$ cat config.mk
export PLATFORM = ihp-sg13g2
export DESIGN_NAME = load_store_unit
export DESIGN_NICKNAME = d
export VERILOG_FILES = /design/src/rtl/load_store_unit.sv
export SDC_FILE = /design/constraint.sdc
export NUM_CORES = 1
export LEC_CHECK = 0
export ABC_CLOCK_PERIOD_IN_PS = 2580
export BUFFER_PORTS_ARGS = -buffer_cell sg13g2_buf_4
export CAP_MARGIN = 10
export CORE_AREA = 20 20 186 189
export DETAILED_ROUTE_END_ITERATION = 16
export DIE_AREA = 0 0 206 209
export GPL_TIMING_DRIVEN = 0
export PLACE_DENSITY = 0.7
export RECOVER_POWER = 100
export SLEW_MARGIN = 10
export SYNTH_ARGS = -nofsm -noshare
export SYNTH_HDL_FRONTEND = slang
export SYNTH_SLANG_ARGS = --single-unit
$ cat constraint.sdc
create_clock -name clk -period 2.58 [get_ports clk]
set_input_delay 0 -clock clk [delete_from_list [all_inputs] [get_ports clk]]
set_output_delay 0 -clock clk [all_outputs]
set_load 0.02 [all_outputs]
$ cat src/rtl/load_store_unit.sv
// Load/store unit: one memory request at a time between the execute stage and a
// single-ported data bus, with alignment checks, lane steering and a wait timeout.
module load_store_unit #(
  parameter int TIMEOUT = 255,
  parameter int CNT_W   = 8
) (
  input  logic        clk,
  input  logic        reset,
  input  logic        req_valid,
  output logic        req_ready,
  input  logic [4:0]  req_cmd,
  input  logic [2:0]  req_type,
  input  logic [31:0] req_addr,
  input  logic [31:0] req_wdata,
  output logic        resp_valid,
  output logic [31:0] resp_data,
  output logic        resp_xcpt_ma,
  output logic        resp_xcpt_af,
  output logic        mem_req_valid,
  input  logic        mem_req_ready,
  output logic        mem_req_we,
  output logic [31:0] mem_req_addr,
  output logic [3:0]  mem_req_be,
  output logic [31:0] mem_req_wdata,
  input  logic        mem_resp_valid,
  input  logic [31:0] mem_resp_rdata
);

  localparam logic [4:0] M_XRD       = 5'b00000;
  localparam logic [4:0] M_XWR       = 5'b00001;
  localparam logic [4:0] M_FLUSH_ALL = 5'b00101;

  localparam logic [2:0] MT_B  = 3'd1;
  localparam logic [2:0] MT_H  = 3'd2;
  localparam logic [2:0] MT_W  = 3'd3;
  localparam logic [2:0] MT_BU = 3'd5;
  localparam logic [2:0] MT_HU = 3'd6;

  localparam logic [1:0] S_IDLE     = 2'd0;
  localparam logic [1:0] S_MEM_REQ  = 2'd1;
  localparam logic [1:0] S_MEM_WAIT = 2'd2;
  localparam logic [1:0] S_RESP     = 2'd3;

  localparam logic [CNT_W-1:0] CNT_LAST = CNT_W'(TIMEOUT - 1);

  logic [1:0]       state_q, state_d;
  logic [4:0]       cmd_q, cmd_d;
  logic [2:0]       type_q, type_d;
  logic [31:0]      addr_q, addr_d;
  logic [31:0]      wdata_q, wdata_d;
  logic [CNT_W-1:0] cnt_q, cnt_d;
  logic [31:0]      data_q, data_d;
  logic             ma_q, ma_d;
  logic             af_q, af_d;

  // Unknown access types are handled like a full word.
  function automatic logic is_misaligned(input logic [2:0] t, input logic [1:0] off);
    logic m;
    case (t)
      MT_B, MT_BU: m = 1'b0;
      MT_H, MT_HU: m = off[0];
      default:     m = (off != 2'b00);
    endcase
    return m;
  endfunction

  function automatic logic [3:0] byte_enables(input logic [2:0] t, input logic [1:0] off);
    logic [3:0] be;
    case (t)
      MT_B, MT_BU: be = 4'b0001 << off;
      MT_H, MT_HU: be = 4'b0011 << off;
      default:     be = 4'b1111;
    endcase
    return be;
  endfunction

  function automatic logic [31:0] lane_data(input logic [2:0] t, input logic [31:0] wd);
    logic [31:0] d;
    case (t)
      MT_B, MT_BU: d = {4{wd[7:0]}};
      MT_H, MT_HU: d = {2{wd[15:0]}};
      default:     d = wd;
    endcase
    return d;
  endfunction

  function automatic logic [31:0] extend_load(input logic [2:0] t, input logic [1:0] off,
                                              input logic [31:0] rd);
    logic [7:0]  b;
    logic [15:0] h;
    logic [31:0] d;
    b = rd[8*off +: 8];
    h = rd[16*off[1] +: 16];
    case (t)
      MT_B:    d = {{24{b[7]}}, b};
      MT_BU:   d = {24'd0, b};
      MT_H:    d = {{16{h[15]}}, h};
      MT_HU:   d = {16'd0, h};
      default: d = rd;
    endcase
    return d;
  endfunction

  always_comb begin
    state_d = state_q;
    cmd_d   = cmd_q;
    type_d  = type_q;
    addr_d  = addr_q;
    wdata_d = wdata_q;
    cnt_d   = cnt_q;
    data_d  = data_q;
    ma_d    = ma_q;
    af_d    = af_q;
    case (state_q)
      S_IDLE: begin
        if (req_valid) begin
          cmd_d   = req_cmd;
          type_d  = req_type;
          addr_d  = req_addr;
          wdata_d = req_wdata;
          data_d  = '0;
          ma_d    = 1'b0;
          af_d    = 1'b0;
          cnt_d   = '0;
          if (req_cmd == M_FLUSH_ALL) begin
            state_d = S_RESP;
          end else if (req_cmd != M_XRD && req_cmd != M_XWR) begin
            af_d    = 1'b1;
            state_d = S_RESP;
          end else if (is_misaligned(req_type, req_addr[1:0])) begin
            ma_d    = 1'b1;
            state_d = S_RESP;
          end else begin
            state_d = S_MEM_REQ;
          end
        end
      end
      S_MEM_REQ: begin
        if (mem_req_ready) begin
          state_d = S_MEM_WAIT;
          cnt_d   = '0;
        end
      end
      S_MEM_WAIT: begin
        cnt_d = cnt_q + 1'b1;
        // A response in the last allowed cycle beats the timeout.
        if (mem_resp_valid) begin
          state_d = S_RESP;
          if (cmd_q == M_XRD) begin
            data_d = extend_load(type_q, addr_q[1:0], mem_resp_rdata);
          end
        end else if (cnt_q == CNT_LAST) begin
          af_d    = 1'b1;
          state_d = S_RESP;
        end
      end
      S_RESP: begin
        state_d = S_IDLE;
      end
      default: begin
        state_d = S_IDLE;
      end
    endcase
  end

  always_ff @(posedge clk) begin
    if (reset) begin
      state_q <= S_IDLE;
      cmd_q   <= '0;
      type_q  <= '0;
      addr_q  <= '0;
      wdata_q <= '0;
      cnt_q   <= '0;
      data_q  <= '0;
      ma_q    <= 1'b0;
      af_q    <= 1'b0;
    end else begin
      state_q <= state_d;
      cmd_q   <= cmd_d;
      type_q  <= type_d;
      addr_q  <= addr_d;
      wdata_q <= wdata_d;
      cnt_q   <= cnt_d;
      data_q  <= data_d;
      ma_q    <= ma_d;
      af_q    <= af_d;
    end
  end

  assign req_ready    = (state_q == S_IDLE);
  assign resp_valid   = (state_q == S_RESP);
  assign resp_data    = resp_valid ? data_q : 32'd0;
  assign resp_xcpt_ma = resp_valid & ma_q;
  assign resp_xcpt_af = resp_valid & af_q;

  // Bus fields are held at zero whenever no request is being offered.
  assign mem_req_valid = (state_q == S_MEM_REQ);
  assign mem_req_we    = mem_req_valid & (cmd_q == M_XWR);
  assign mem_req_addr  = mem_req_valid ? {addr_q[31:2], 2'b00} : 32'd0;
  assign mem_req_be    = mem_req_valid ? byte_enables(type_q, addr_q[1:0]) : 4'd0;
  assign mem_req_wdata = (mem_req_valid && cmd_q == M_XWR) ? lane_data(type_q, wdata_q) : 32'd0;

endmodule

==> results.py, run 1 <==
metrics = {
    "timing": {
        "timing.final.setup_violations": 0,
        "tightestPinTransition_ns": 0.518,
        "finalHoldViolCount": 0,
        "timing.setup.tns_ns": 0,
        "fin_ws_ns": 0.450,
        "maxSlewHeadroom_pct": 79.3,
        "holdWs_ns": 0.0841,
        "timing.final.crit_period_ns": 2.13,
        "fin_skew_ns": 0.00479,
        "pins_over_their_fanout_limit": 1,
        "timing_max_transition_violations_final": 0,
        "fin_crit_sh_pct": 82.5,
        "rsz0062_at_grt": "false",
        "clock.fmax_mhz": 470,
    },
    "cells_and_area": {
        "final_common_cell": "sg13g2_nand2_1",
        "layout-area-overhead-vs-synth_pct": 56.9,
        "most-common-layout-cells": "sg13g2_nand2_1 (253), sg13g2_buf_1 (230), sg13g2_dfrbpq_1 (116), sg13g2_tiehi (116), sg13g2_buf_4 (112)",
        "final-instance-count-excl-fill": 1406,
        "drive_gt1_share_pct": 12.4,
        "n_antenna_cell": 0,
        "num-nets-final": 1505,
        "fill_cells": 1384,
    },
    "cts": {
        "postCtsResizedCells": 0,
        "clk_transition_reported_paths_ns": 0.03,
        "postCtsSetupRepairBufs": 0,
        "ctsHtreeMaxLevel": 5,
        "tritoncts": "built",
        "tritoncts.num_buffers": 49,
        "clockBufferDepth": 3,
        "worst_skew_pair.late_latency_ns": 0.37,
        "clock-root-buffer": "sg13g2_buf_8",
        "sinks_on_clock_net": 116,
    },
    "worst_hold_path": {
        "min-delay-path-class": "in -> reg",
    },
    "placement": {
        "dpl.hpwl_um": 29000,
        "globalplace.congestion": 0.569,
        "placed_cells": 1234,
        "port_buffers": 211,
        "dpl_worst_slack_ns": 0.910,
    },
    "worst_setup_path": {
        "cp-start-kind": "flip-flop",
        "cp-end-kind": "flip-flop",
        "arrival_ns": 2.38,
        "worst-path-max-fanout": 8,
        "setup.reg_to_reg.worst_slack_ns": 0.45,
        "worst-endpoint-required_ns": 2.83,
        "critPathKind": "reg -> reg",
    },
    "die": {
        "die_height_um": 209,
        "placementRows": 44,
        "core_ar_mm2": 0.0275,
        "top_level_ports": 215,
        "nWellTaps": 0,
        "fp.dieArea_mm2": 0.0431,
        "initial_standard_cell_utilization_of_the_core_pct": 44.4,
        "die_w_um": 206,
    },
    "route": {
        "finalWirelength_um": 38700,
        "detailedRoute.firstIterationViolations": 392,
        "via_count": 7794,
        "first_pass_iters": 4,
        "via_per_inst": 5.54,
        "routedWlPerCell_um": 27.6,
        "drt.antenna.violating_nets": 0,
        "remaining_drc_errors": 0,
    },
    "global_routing": {
        "grt_max_degree": 17,
        "grt_remaining_overflow": 0,
        "wire_length_of_the_first_global_routing_pass_um": 58300,
        "first_global_vias": 7931,
        "track_usage_pct": 12.0,
        "initial_antenna_violation_count": 0,
    },
    "logic_synthesis": {
        "synth.cell_area_mm2": 0.0122,
        "ys_warn_count": 1,
        "synth_area_per_cell_um2": 14.5,
        "ys_types": 34,
        "synthFlopType": "sg13g2_dfrbpq_1",
        "ys_ff_latch": 116,
        "synth_seq_area_share_pct": 46.5,
        "synth_cells": 842,
    },
    "run_status": {
        "status": "finished, violations left",
        "failed_checks": "fanout limit",
    },
    "power_and_ir_drop": {
        "static-leakage-power_uw": 0.664,
        "irDropWorstVdd_mv": 7.34,
        "powerDensity_mw_per_mm2": 310,
    },
    "job": {
        "maxCapViolations": 0,
    },
}
## cell families after synthesis
logic type      synth area share [%]
buf+inv                         6.06
flops                           46.5
other cells                    0.119
simple gates                    28.5
compound gates                  14.8
mux                             4.02
## path summary, 6_finish.rpt
kind,to,start,cells after the start
worst min register to register,ma_q,ma_q,2
worst max-delay path,data_q[5],cmd_q[1],9
worst min-delay path,cmd_q[1],req_valid,6
worst max register to register,data_q[5],cmd_q[1],9
## layer usage
| layer | up-vias | routed length [um] | share of wire [%] | GRT usage (%) |
|---|---|---|---|---|
| Metal1 | 3932 | - | - | - |
| Metal2 | 3591 | 20500 | 53 | 31.3 |
| Metal3 | 265 | 16400 | 42 | 17.9 |
| Metal4 | 6 | 1750 | 4.5 | 0.0612 |
| Metal5 | - | 37 | 0.096 | 0 |
## repair_timing
item / CTS / global route
hold buffers: 111 / 0
setup endpoints to repair: 0 / 0
endpoints found under the hold margin: 109 / 0
## cell type report
class | instances | area (um^2) | area share [%]
clock buffer | 49 | 1500 | 7.84
buffer | 76 | 599 | 3.12
timing repair buffer | 387 | 4610 | 24.1
tie | 118 | 856 | 4.46
inverter | 18 | 98.0 | 0.511
clock inverter | 12 | 65.3 | 0.340
sequential | 116 | 5680 | 29.6
multi-input combinational | 630 | 5760 | 30.0
## critical path, cell delays in order, from the launching register on
cell	delay, ns
sg13g2_dfrbpq_1	0.18
sg13g2_nor4_1	0.33
sg13g2_nand4_1	0.20
sg13g2_buf_1	0.18
sg13g2_buf_4	0.12
sg13g2_buf_1	0.15
sg13g2_buf_2	0.13
sg13g2_buf_1	0.18
sg13g2_a221oi_1	0.16
sg13g2_dlygate4sd3_1	0.40
## power by group
| part | internal (uW) | switching, uW |
|---|---|---|
| Combinational | 342 | 392 |
| Clock | 1850 | 738 |
| Sequential | 2580 | 48.0 |
| Total | 4770 | 1180 |
## registers in the layout, indices dropped and copies added (netlist names)
signal and count:
addr_q 32, af_q 1, cmd_q 5, cnt_q 8
data_q 32, ma_q 1, state_q 2, type_q 3
wdata_q 32
## metrics by stage
| stage | power (uW) | utilization, % | instance area (um^2) |
|---|---|---|---|
| after detailed placement | 3280 | 60.3 | 16600 |
| after CTS | 5980 | 72.5 | 20000 |
| after global placement | 3230 | 58.6 | 16100 |
| after global routing | 6150 | 69.7 | 19200 |
| after floorplan | 2980 | - | 13100 |
| final | 5950 | 69.7 | 19200 |
## cells in the mapped netlist (2+ instances only)
cell type | instances | share of area, %
sg13g2_nand2_1 | 252 | 15
sg13g2_dfrbpq_1 | 116 | 46
sg13g2_a21oi_1 | 102 | 7.6
sg13g2_and2_1 | 82 | 6.1
sg13g2_buf_1 | 50 | 3.0
sg13g2_a221oi_1 | 39 | 4.6
sg13g2_nor2_1 | 28 | 1.7
sg13g2_mux2_1 | 25 | 3.7
sg13g2_buf_2 | 20 | 1.5
sg13g2_inv_1 | 17 | 0.76
sg13g2_nor3_1 | 17 | 1.3
sg13g2_o21ai_1 | 17 | 1.3
sg13g2_a22oi_1 | 12 | 1.1
sg13g2_nand2b_1 | 12 | 0.89
sg13g2_nor2b_1 | 8 | 0.59
sg13g2_nor4_1 | 7 | 0.62
sg13g2_buf_4 | 5 | 0.59
sg13g2_nand3_1 | 4 | 0.30
sg13g2_nand4_1 | 4 | 0.36
sg13g2_or2_1 | 4 | 0.30
sg13g2_a21o_1 | 3 | 0.31
sg13g2_nand3b_1 | 3 | 0.31
sg13g2_and3_1 | 2 | 0.21
sg13g2_and4_1 | 2 | 0.24
sg13g2_nor2_2 | 2 | 0.18
Note: power is estimated with default switching activity, not from simulation.
==> run 2, diff against run 1 <==
--- a/config.mk
+++ b/config.mk
@@ -5,7 +5,7 @@
 export SDC_FILE = /design/constraint.sdc
 export NUM_CORES = 1
 export LEC_CHECK = 0
-export ABC_CLOCK_PERIOD_IN_PS = 2580
+export ABC_CLOCK_PERIOD_IN_PS = 2200
 export BUFFER_PORTS_ARGS = -buffer_cell sg13g2_buf_4
 export CAP_MARGIN = 10
 export CORE_AREA = 20 20 186 189
==> constraint.sdc (replaced) <==
create_clock -name clk -period 2.2 [get_ports clk]
set_input_delay 0 -clock clk [delete_from_list [all_inputs] [get_ports clk]]
set_output_delay 0 -clock clk [all_outputs]
set_load 0.02 [all_outputs]
==> run 2 against run 1 <==
Compared with the run above:
- the flow still finishes with violations (fanout limit)
- sequential cell count unchanged
- global-route usage unchanged
- sequential share of layout area about the same
- critical endpoint unchanged
- highest routed layer unchanged
==> results.py, run 2 (same netlist as run 1, synthesis figures left out) <==
metrics = {
    "worst_setup_path": {
        "worstReg2RegStart": "cmd_q[1]",
        "crit_top_cell": "sg13g2_buf_1",
        "cp-start-kind": "flip-flop",
        "cp_peak_stage_delay_ns": 0.40,
        "worst-path-max-fanout": 8,
        "cp_top_family": "buffers and inverters",
        "arrival_ns": 2.24,
        "cp_bufs_invs": 6,
        "critical-path-slowest-cell": "sg13g2_dlygate4sd3_1",
        "critical_path_start": "cmd_q[1]",
        "crit_path_cell_chain": "nor4_2 -> nand4_1 -> buf_4 -> buf_1 -> buf_1 -> buf_1 -> buf_1 -> a221oi_1 -> dlygate4sd3_1",
        "worst-endpoint-required_ns": 2.45,
        "cp-end-kind": "flip-flop",
        "critPathKind": "reg -> reg",
    },
    "cells_and_area": {
        "area_of_the_multi_input_gates_mm2": 0.00578,
        "fin_util_pct": 69.7,
        "drive_gt1_share_pct": 12.4,
        "largest_registers": "addr_q (32), data_q (32), wdata_q (32)",
        "n_antenna_cell": 0,
        "num-nets-final": 1505,
        "footprint_of_the_flip_flops_and_latches_mm2": 0.00568,
        "fill_cells": 1383,
        "layout-area-overhead-vs-synth_pct": 57.0,
        "most-common-layout-cells": "sg13g2_nand2_1 (252), sg13g2_buf_1 (232), sg13g2_dfrbpq_1 (116), sg13g2_tiehi (116)",
        "final_common_cell": "sg13g2_nand2_1",
    },
    "cts": {
        "tritoncts": "built",
        "clock-root-buffer": "sg13g2_buf_8",
        "ctsHtreeMaxLevel": 5,
        "postCtsSetupRepairBufs": 0,
        "ctsHoldBuffers": 111,
        "sinks_on_clock_net": 116,
        "clk_transition_reported_paths_ns": 0.03,
        "tritoncts.num_buffers": 49,
        "clockBufferDepth": 3,
        "worst_skew_pair.late_latency_ns": 0.37,
        "postCtsResizedCells": 0,
    },
    "global_routing": {
        "first_global_vias": 7931,
        "track_usage_pct": 12.0,
        "wire_length_of_the_first_global_routing_pass_um": 58300,
        "grt_remaining_overflow": 0,
        "grt_max_degree": 17,
        "initial_antenna_violation_count": 0,
    },
    "job": {
        "maxCapViolations": 0,
    },
    "route": {
        "wirelength_metal2_um": 20600,
        "finalWirelength_um": 38700,
        "routed-wl-metal3_um": 16400,
        "detailedRoute.firstIterationViolations": 395,
        "routed-wl-metal4_um": 1670,
        "via_count": 7744,
        "first_pass_iters": 4,
        "routedWlPerCell_um": 27.5,
        "remaining_drc_errors": 0,
        "via_per_inst": 5.51,
        "drt.antenna.violating_nets": 0,
    },
    "timing": {
        "timing.final.crit_period_ns": 1.99,
        "pins_over_their_fanout_limit": 1,
        "fin_skew_ns": 0.00567,
        "rsz0062_at_grt": "false",
        "finalHoldViolCount": 0,
        "clock.fmax_mhz": 503,
        "tightestPinTransition_ns": 0.527,
        "timing_max_transition_violations_final": 0,
        "maxSlewHeadroom_pct": 79.0,
        "timing.setup.tns_ns": 0,
        "timing.final.setup_violations": 0,
        "fin_crit_sh_pct": 90.4,
    },
    "die": {
        "initial_standard_cell_utilization_of_the_core_pct": 44.4,
        "core_ar_mm2": 0.0275,
        "die_w_um": 206,
        "fp.dieArea_mm2": 0.0431,
        "top_level_ports": 215,
        "placementRows": 44,
        "die_height_um": 209,
        "nWellTaps": 0,
    },
    "placement": {
        "port_buffers": 211,
        "globalplace.congestion": 0.569,
        "dpl.hpwl_um": 29000,
    },
    "worst_hold_path": {
        "min-delay-path-class": "in -> reg",
        "min_from": "req_valid",
    },
    "power_and_ir_drop": {
        "irDropWorstVdd_mv": 11.6,
        "static-leakage-power_uw": 0.663,
        "powerDensity_mw_per_mm2": 364,
    },
    "run_status": {
        "failed_checks": "fanout limit",
        "status": "finished, violations left",
    },
}
## run 2: cell count changes in the layout (fill, tap and decap cells not counted)
cell	previous run	this run
sg13g2_buf_1	230	232
sg13g2_nand2_2	0	1
sg13g2_nor4_1	8	7
sg13g2_nand2_1	253	252
sg13g2_buf_4	112	111
sg13g2_buf_2	9	8
sg13g2_nor4_2	0	1
## run 2: worst paths after layout
check | to | slack (ns) | cells past startpoint
max | data_q[5] | 0.21 | 9
max reg2reg | data_q[5] | 0.21 | 9
min | cmd_q[1] | 0.08 | 6
min reg2reg | ma_q | 0.29 | 2
## run 2: worst reg2reg max path: cells and delay by family, from the launching register on
kind / cells / stage delay (ns)
compound gates: 1 / 0.16
buf+inv: 6 / 1.11
flops: 1 / 0.18
simple gates: 2 / 0.42
## run 2: where the power goes
group          internal, uW  switching (uW)
Clock                  2170             866
Combinational           401             460
Sequential             3030            57.1
Total                  5600            1380
## run 2: area by class of cell
type	count	share of cell area (%)
clock inverters	12	0.340
plain buffers	76	3.11
flip-flops and latches	116	29.6
inverters	18	0.511
tie cells	118	4.46
clock buffers	49	7.84
multi-input cells	630	30.1
repair buffers	387	24.0
## run 2: per-layer routing
metal	GRT usage, %	vias to the layer above	part of all wire [%]
Metal5	0	-	0.023
Metal4	0.0612	2	4.3
Metal3	17.9	244	42
Metal2	31.3	3568	53
Metal1	-	3930	-
## run 2: metrics by stage
step / worst slack, ns / cells / area (um^2) / hold WS [ns] / power (uW)
floorplan: 1.08 / 958 / 13100 / 0.106 / 3490
global placement: 0.865 / 1169 / 16100 / 0.170 / 3790
detailed placement: 0.530 / 1234 / 16600 / 0.172 / 3850
CTS: 0.260 / 1406 / 20000 / 0.0463 / 7010
global route: 0.0965 / 1406 / 19200 / 0.0865 / 7210
finish: 0.211 / 1406 / 19200 / 0.0840 / 6980
==> run 3, diff against run 2 <==
--- a/config.mk
+++ b/config.mk
@@ -5,7 +5,7 @@
 export SDC_FILE = /design/constraint.sdc
 export NUM_CORES = 1
 export LEC_CHECK = 0
-export ABC_CLOCK_PERIOD_IN_PS = 2200
+export ABC_CLOCK_PERIOD_IN_PS = 2300
 export BUFFER_PORTS_ARGS = -buffer_cell sg13g2_buf_4
 export CAP_MARGIN = 10
 export CORE_AREA = 20 20 186 189
==> constraint.sdc (replaced) <==
create_clock -name clk -period 2.3 [get_ports clk]
set_input_delay 0 -clock clk [delete_from_list [all_inputs] [get_ports clk]]
set_output_delay 0 -clock clk [all_outputs]
set_load 0.02 [all_outputs]
==> run 3 against run 2 <==
Compared with the run above:
- the flow still finishes with violations (fanout limit)
- worst setup slack better by 0.046 ns
- highest routed layer unchanged
- routed wire length hardly changed
- critical path type unchanged
- clock power is 4% lower
- combinational power is 4.4% lower
- clock skew hardly changed
==> results.py, run 3 (same netlist as run 1, synthesis figures left out) <==
metrics = {
    "timing": {
        "finalHoldViolCount": 0,
        "holdWs_ns": 0.0856,
        "timing_max_transition_violations_final": 0,
        "timing.final.setup_violations": 0,
        "fin_skew_ns": 0.00535,
        "clock.fmax_mhz": 489,
        "rsz0062_at_grt": "false",
        "fin_ws_ns": 0.257,
        "maxSlewHeadroom_pct": 79.1,
        "timing.final.crit_period_ns": 2.04,
        "fin_crit_sh_pct": 88.8,
        "timing.setup.tns_ns": 0,
        "pins_over_their_fanout_limit": 1,
        "tightestPinTransition_ns": 0.524,
    },
    "route": {
        "routedWlPerCell_um": 27.6,
        "remaining_drc_errors": 0,
        "detailedRoute.firstIterationViolations": 400,
        "finalWirelength_um": 38700,
        "via_per_inst": 5.55,
        "first_pass_iters": 4,
        "via_count": 7798,
        "drt.antenna.violating_nets": 0,
    },
    "cells_and_area": {
        "num-nets-final": 1505,
        "final_common_cell": "sg13g2_nand2_1",
        "most-common-layout-cells": "sg13g2_nand2_1 (253), sg13g2_buf_1 (233), sg13g2_dfrbpq_1 (116), sg13g2_tiehi (116), sg13g2_dlygate4sd3_1 (111)",
        "drive_gt1_share_pct": 12.2,
        "layout-area-overhead-vs-synth_pct": 56.9,
        "fill_cells": 1385,
        "n_antenna_cell": 0,
        "post-route-cell-area_mm2": 0.0192,
        "largest_registers": "addr_q (32), data_q (32), wdata_q (32)",
    },
    "global_routing": {
        "grt_max_degree": 17,
        "first_global_vias": 7931,
        "wire_length_of_the_first_global_routing_pass_um": 58300,
        "grt_remaining_overflow": 0,
        "track_usage_pct": 12.0,
        "initial_antenna_violation_count": 0,
    },
    "cts": {
        "clk_transition_reported_paths_ns": 0.03,
        "tritoncts": "built",
        "clock-root-buffer": "sg13g2_buf_8",
        "ctsHtreeMaxLevel": 5,
        "sinks_on_clock_net": 116,
        "postCtsSetupRepairBufs": 0,
        "postCtsResizedCells": 0,
        "worst_skew_pair.late_latency_ns": 0.37,
        "tritoncts.num_buffers": 49,
        "clockBufferDepth": 3,
    },
    "power_and_ir_drop": {
        "combinational_share_of_power_pct": 12.3,
        "irDropWorstVdd_mv": 11.1,
        "p_sw_share_pct": 19.8,
        "power.sequential.fraction_pct": 44.2,
        "powerDensity_mw_per_mm2": 348,
        "power.clock.fraction_pct": 43.5,
        "power_switching_uw": 1330,
        "static-leakage-power_uw": 0.663,
        "p_int_uw": 5350,
    },
    "die": {
        "core_ar_mm2": 0.0275,
        "top_level_ports": 215,
        "fp.dieArea_mm2": 0.0431,
        "placementRows": 44,
        "die_w_um": 206,
        "die_height_um": 209,
        "nWellTaps": 0,
        "initial_standard_cell_utilization_of_the_core_pct": 44.4,
    },
    "worst_setup_path": {
        "cp-start-kind": "flip-flop",
        "cp_top_family": "buffers and inverters",
        "cp-end-kind": "flip-flop",
        "critPathKind": "reg -> reg",
        "critical-path-slowest-cell": "sg13g2_dlygate4sd3_1",
        "worst-path-max-fanout": 8,
        "crit_top_cell": "sg13g2_buf_1",
        "crit_path_cell_chain": "nor4_2 -> nand4_1 -> buf_1 -> buf_1 -> buf_1 -> buf_1 -> buf_1 -> a221oi_1 -> dlygate4sd3_1",
        "cp_bufs_invs": 6,
        "cp_peak_stage_delay_ns": 0.40,
        "worst-endpoint-required_ns": 2.55,
        "arrival_ns": 2.29,
    },
    "placement": {
        "dpl_worst_slack_ns": 0.630,
        "port_buffers": 211,
        "placed_cell_area_mm2": 0.0166,
        "dpl.hpwl_um": 29000,
        "globalplace.congestion": 0.569,
    },
    "job": {
        "maxCapViolations": 0,
    },
    "run_status": {
        "status": "finished, violations left",
        "failed_checks": "fanout limit",
    },
    "worst_hold_path": {
        "min-delay-path-class": "in -> reg",
    },
}
## run 3: repair_timing
action	4_1_cts	5_1_grt
hold buffers	111	0
hold endpoints to repair	109	0
endpoints found under the setup margin	0	0
## run 3: stage by stage
step	power [uW]	cells	utilization (%)
after CTS	6710	1406	72.5
after detailed placement	3680	1234	60.3
final	6680	1406	69.6
after global placement	3620	1169	58.6
after global routing	6900	1406	69.6
after floorplan	3340	958	-
## run 3: layout make-up
type	count	area [um^2]	area share (%)
clock buffer	49	1500	7.84
clock inverter	12	65.3	0.341
tie	118	856	4.47
timing repair buffer	387	4610	24.0
inverter	18	98.0	0.511
sequential	116	5680	29.6
buffer	76	590	3.07
multi-input combinational	630	5780	30.1
## run 3: worst min-delay path, cell delays in order
cell and delay (ns):
sg13g2_buf_4 0.07, sg13g2_and2_1 0.07, sg13g2_buf_1 0.09, sg13g2_buf_1 0.10
sg13g2_nand2_1 0.05, sg13g2_a21oi_1 0.05
## run 3: path summary, 6_finish.rpt
path | start | endpoint | slack, ns | cells past startpoint
worst max-delay path | cmd_q[1] | data_q[5] | 0.26 | 9
worst min-delay path | req_valid | cmd_q[1] | 0.09 | 6
worst min register to register | ma_q | ma_q | 0.29 | 2
worst max register to register | cmd_q[1] | data_q[5] | 0.26 | 9
## run 3: metal layers
metal   up-vias  GRT usage, %  wire, um
Metal2     3625          31.3     20600
Metal5        -             0        11
Metal1     3930             -         -
Metal3      239          17.9     16500
Metal4        4        0.0612      1590
## run 3: power by group through the flow
stage | clock, uW | combinational, uW | sequential, uW
CTS | 2920 | 837 | 2950
finish | 2900 | 823 | 2950
floorplan | 0 | 388 | 2950
detailed placement | 0 | 708 | 2970
global route | 3040 | 897 | 2960
global placement | 0 | 654 | 2970
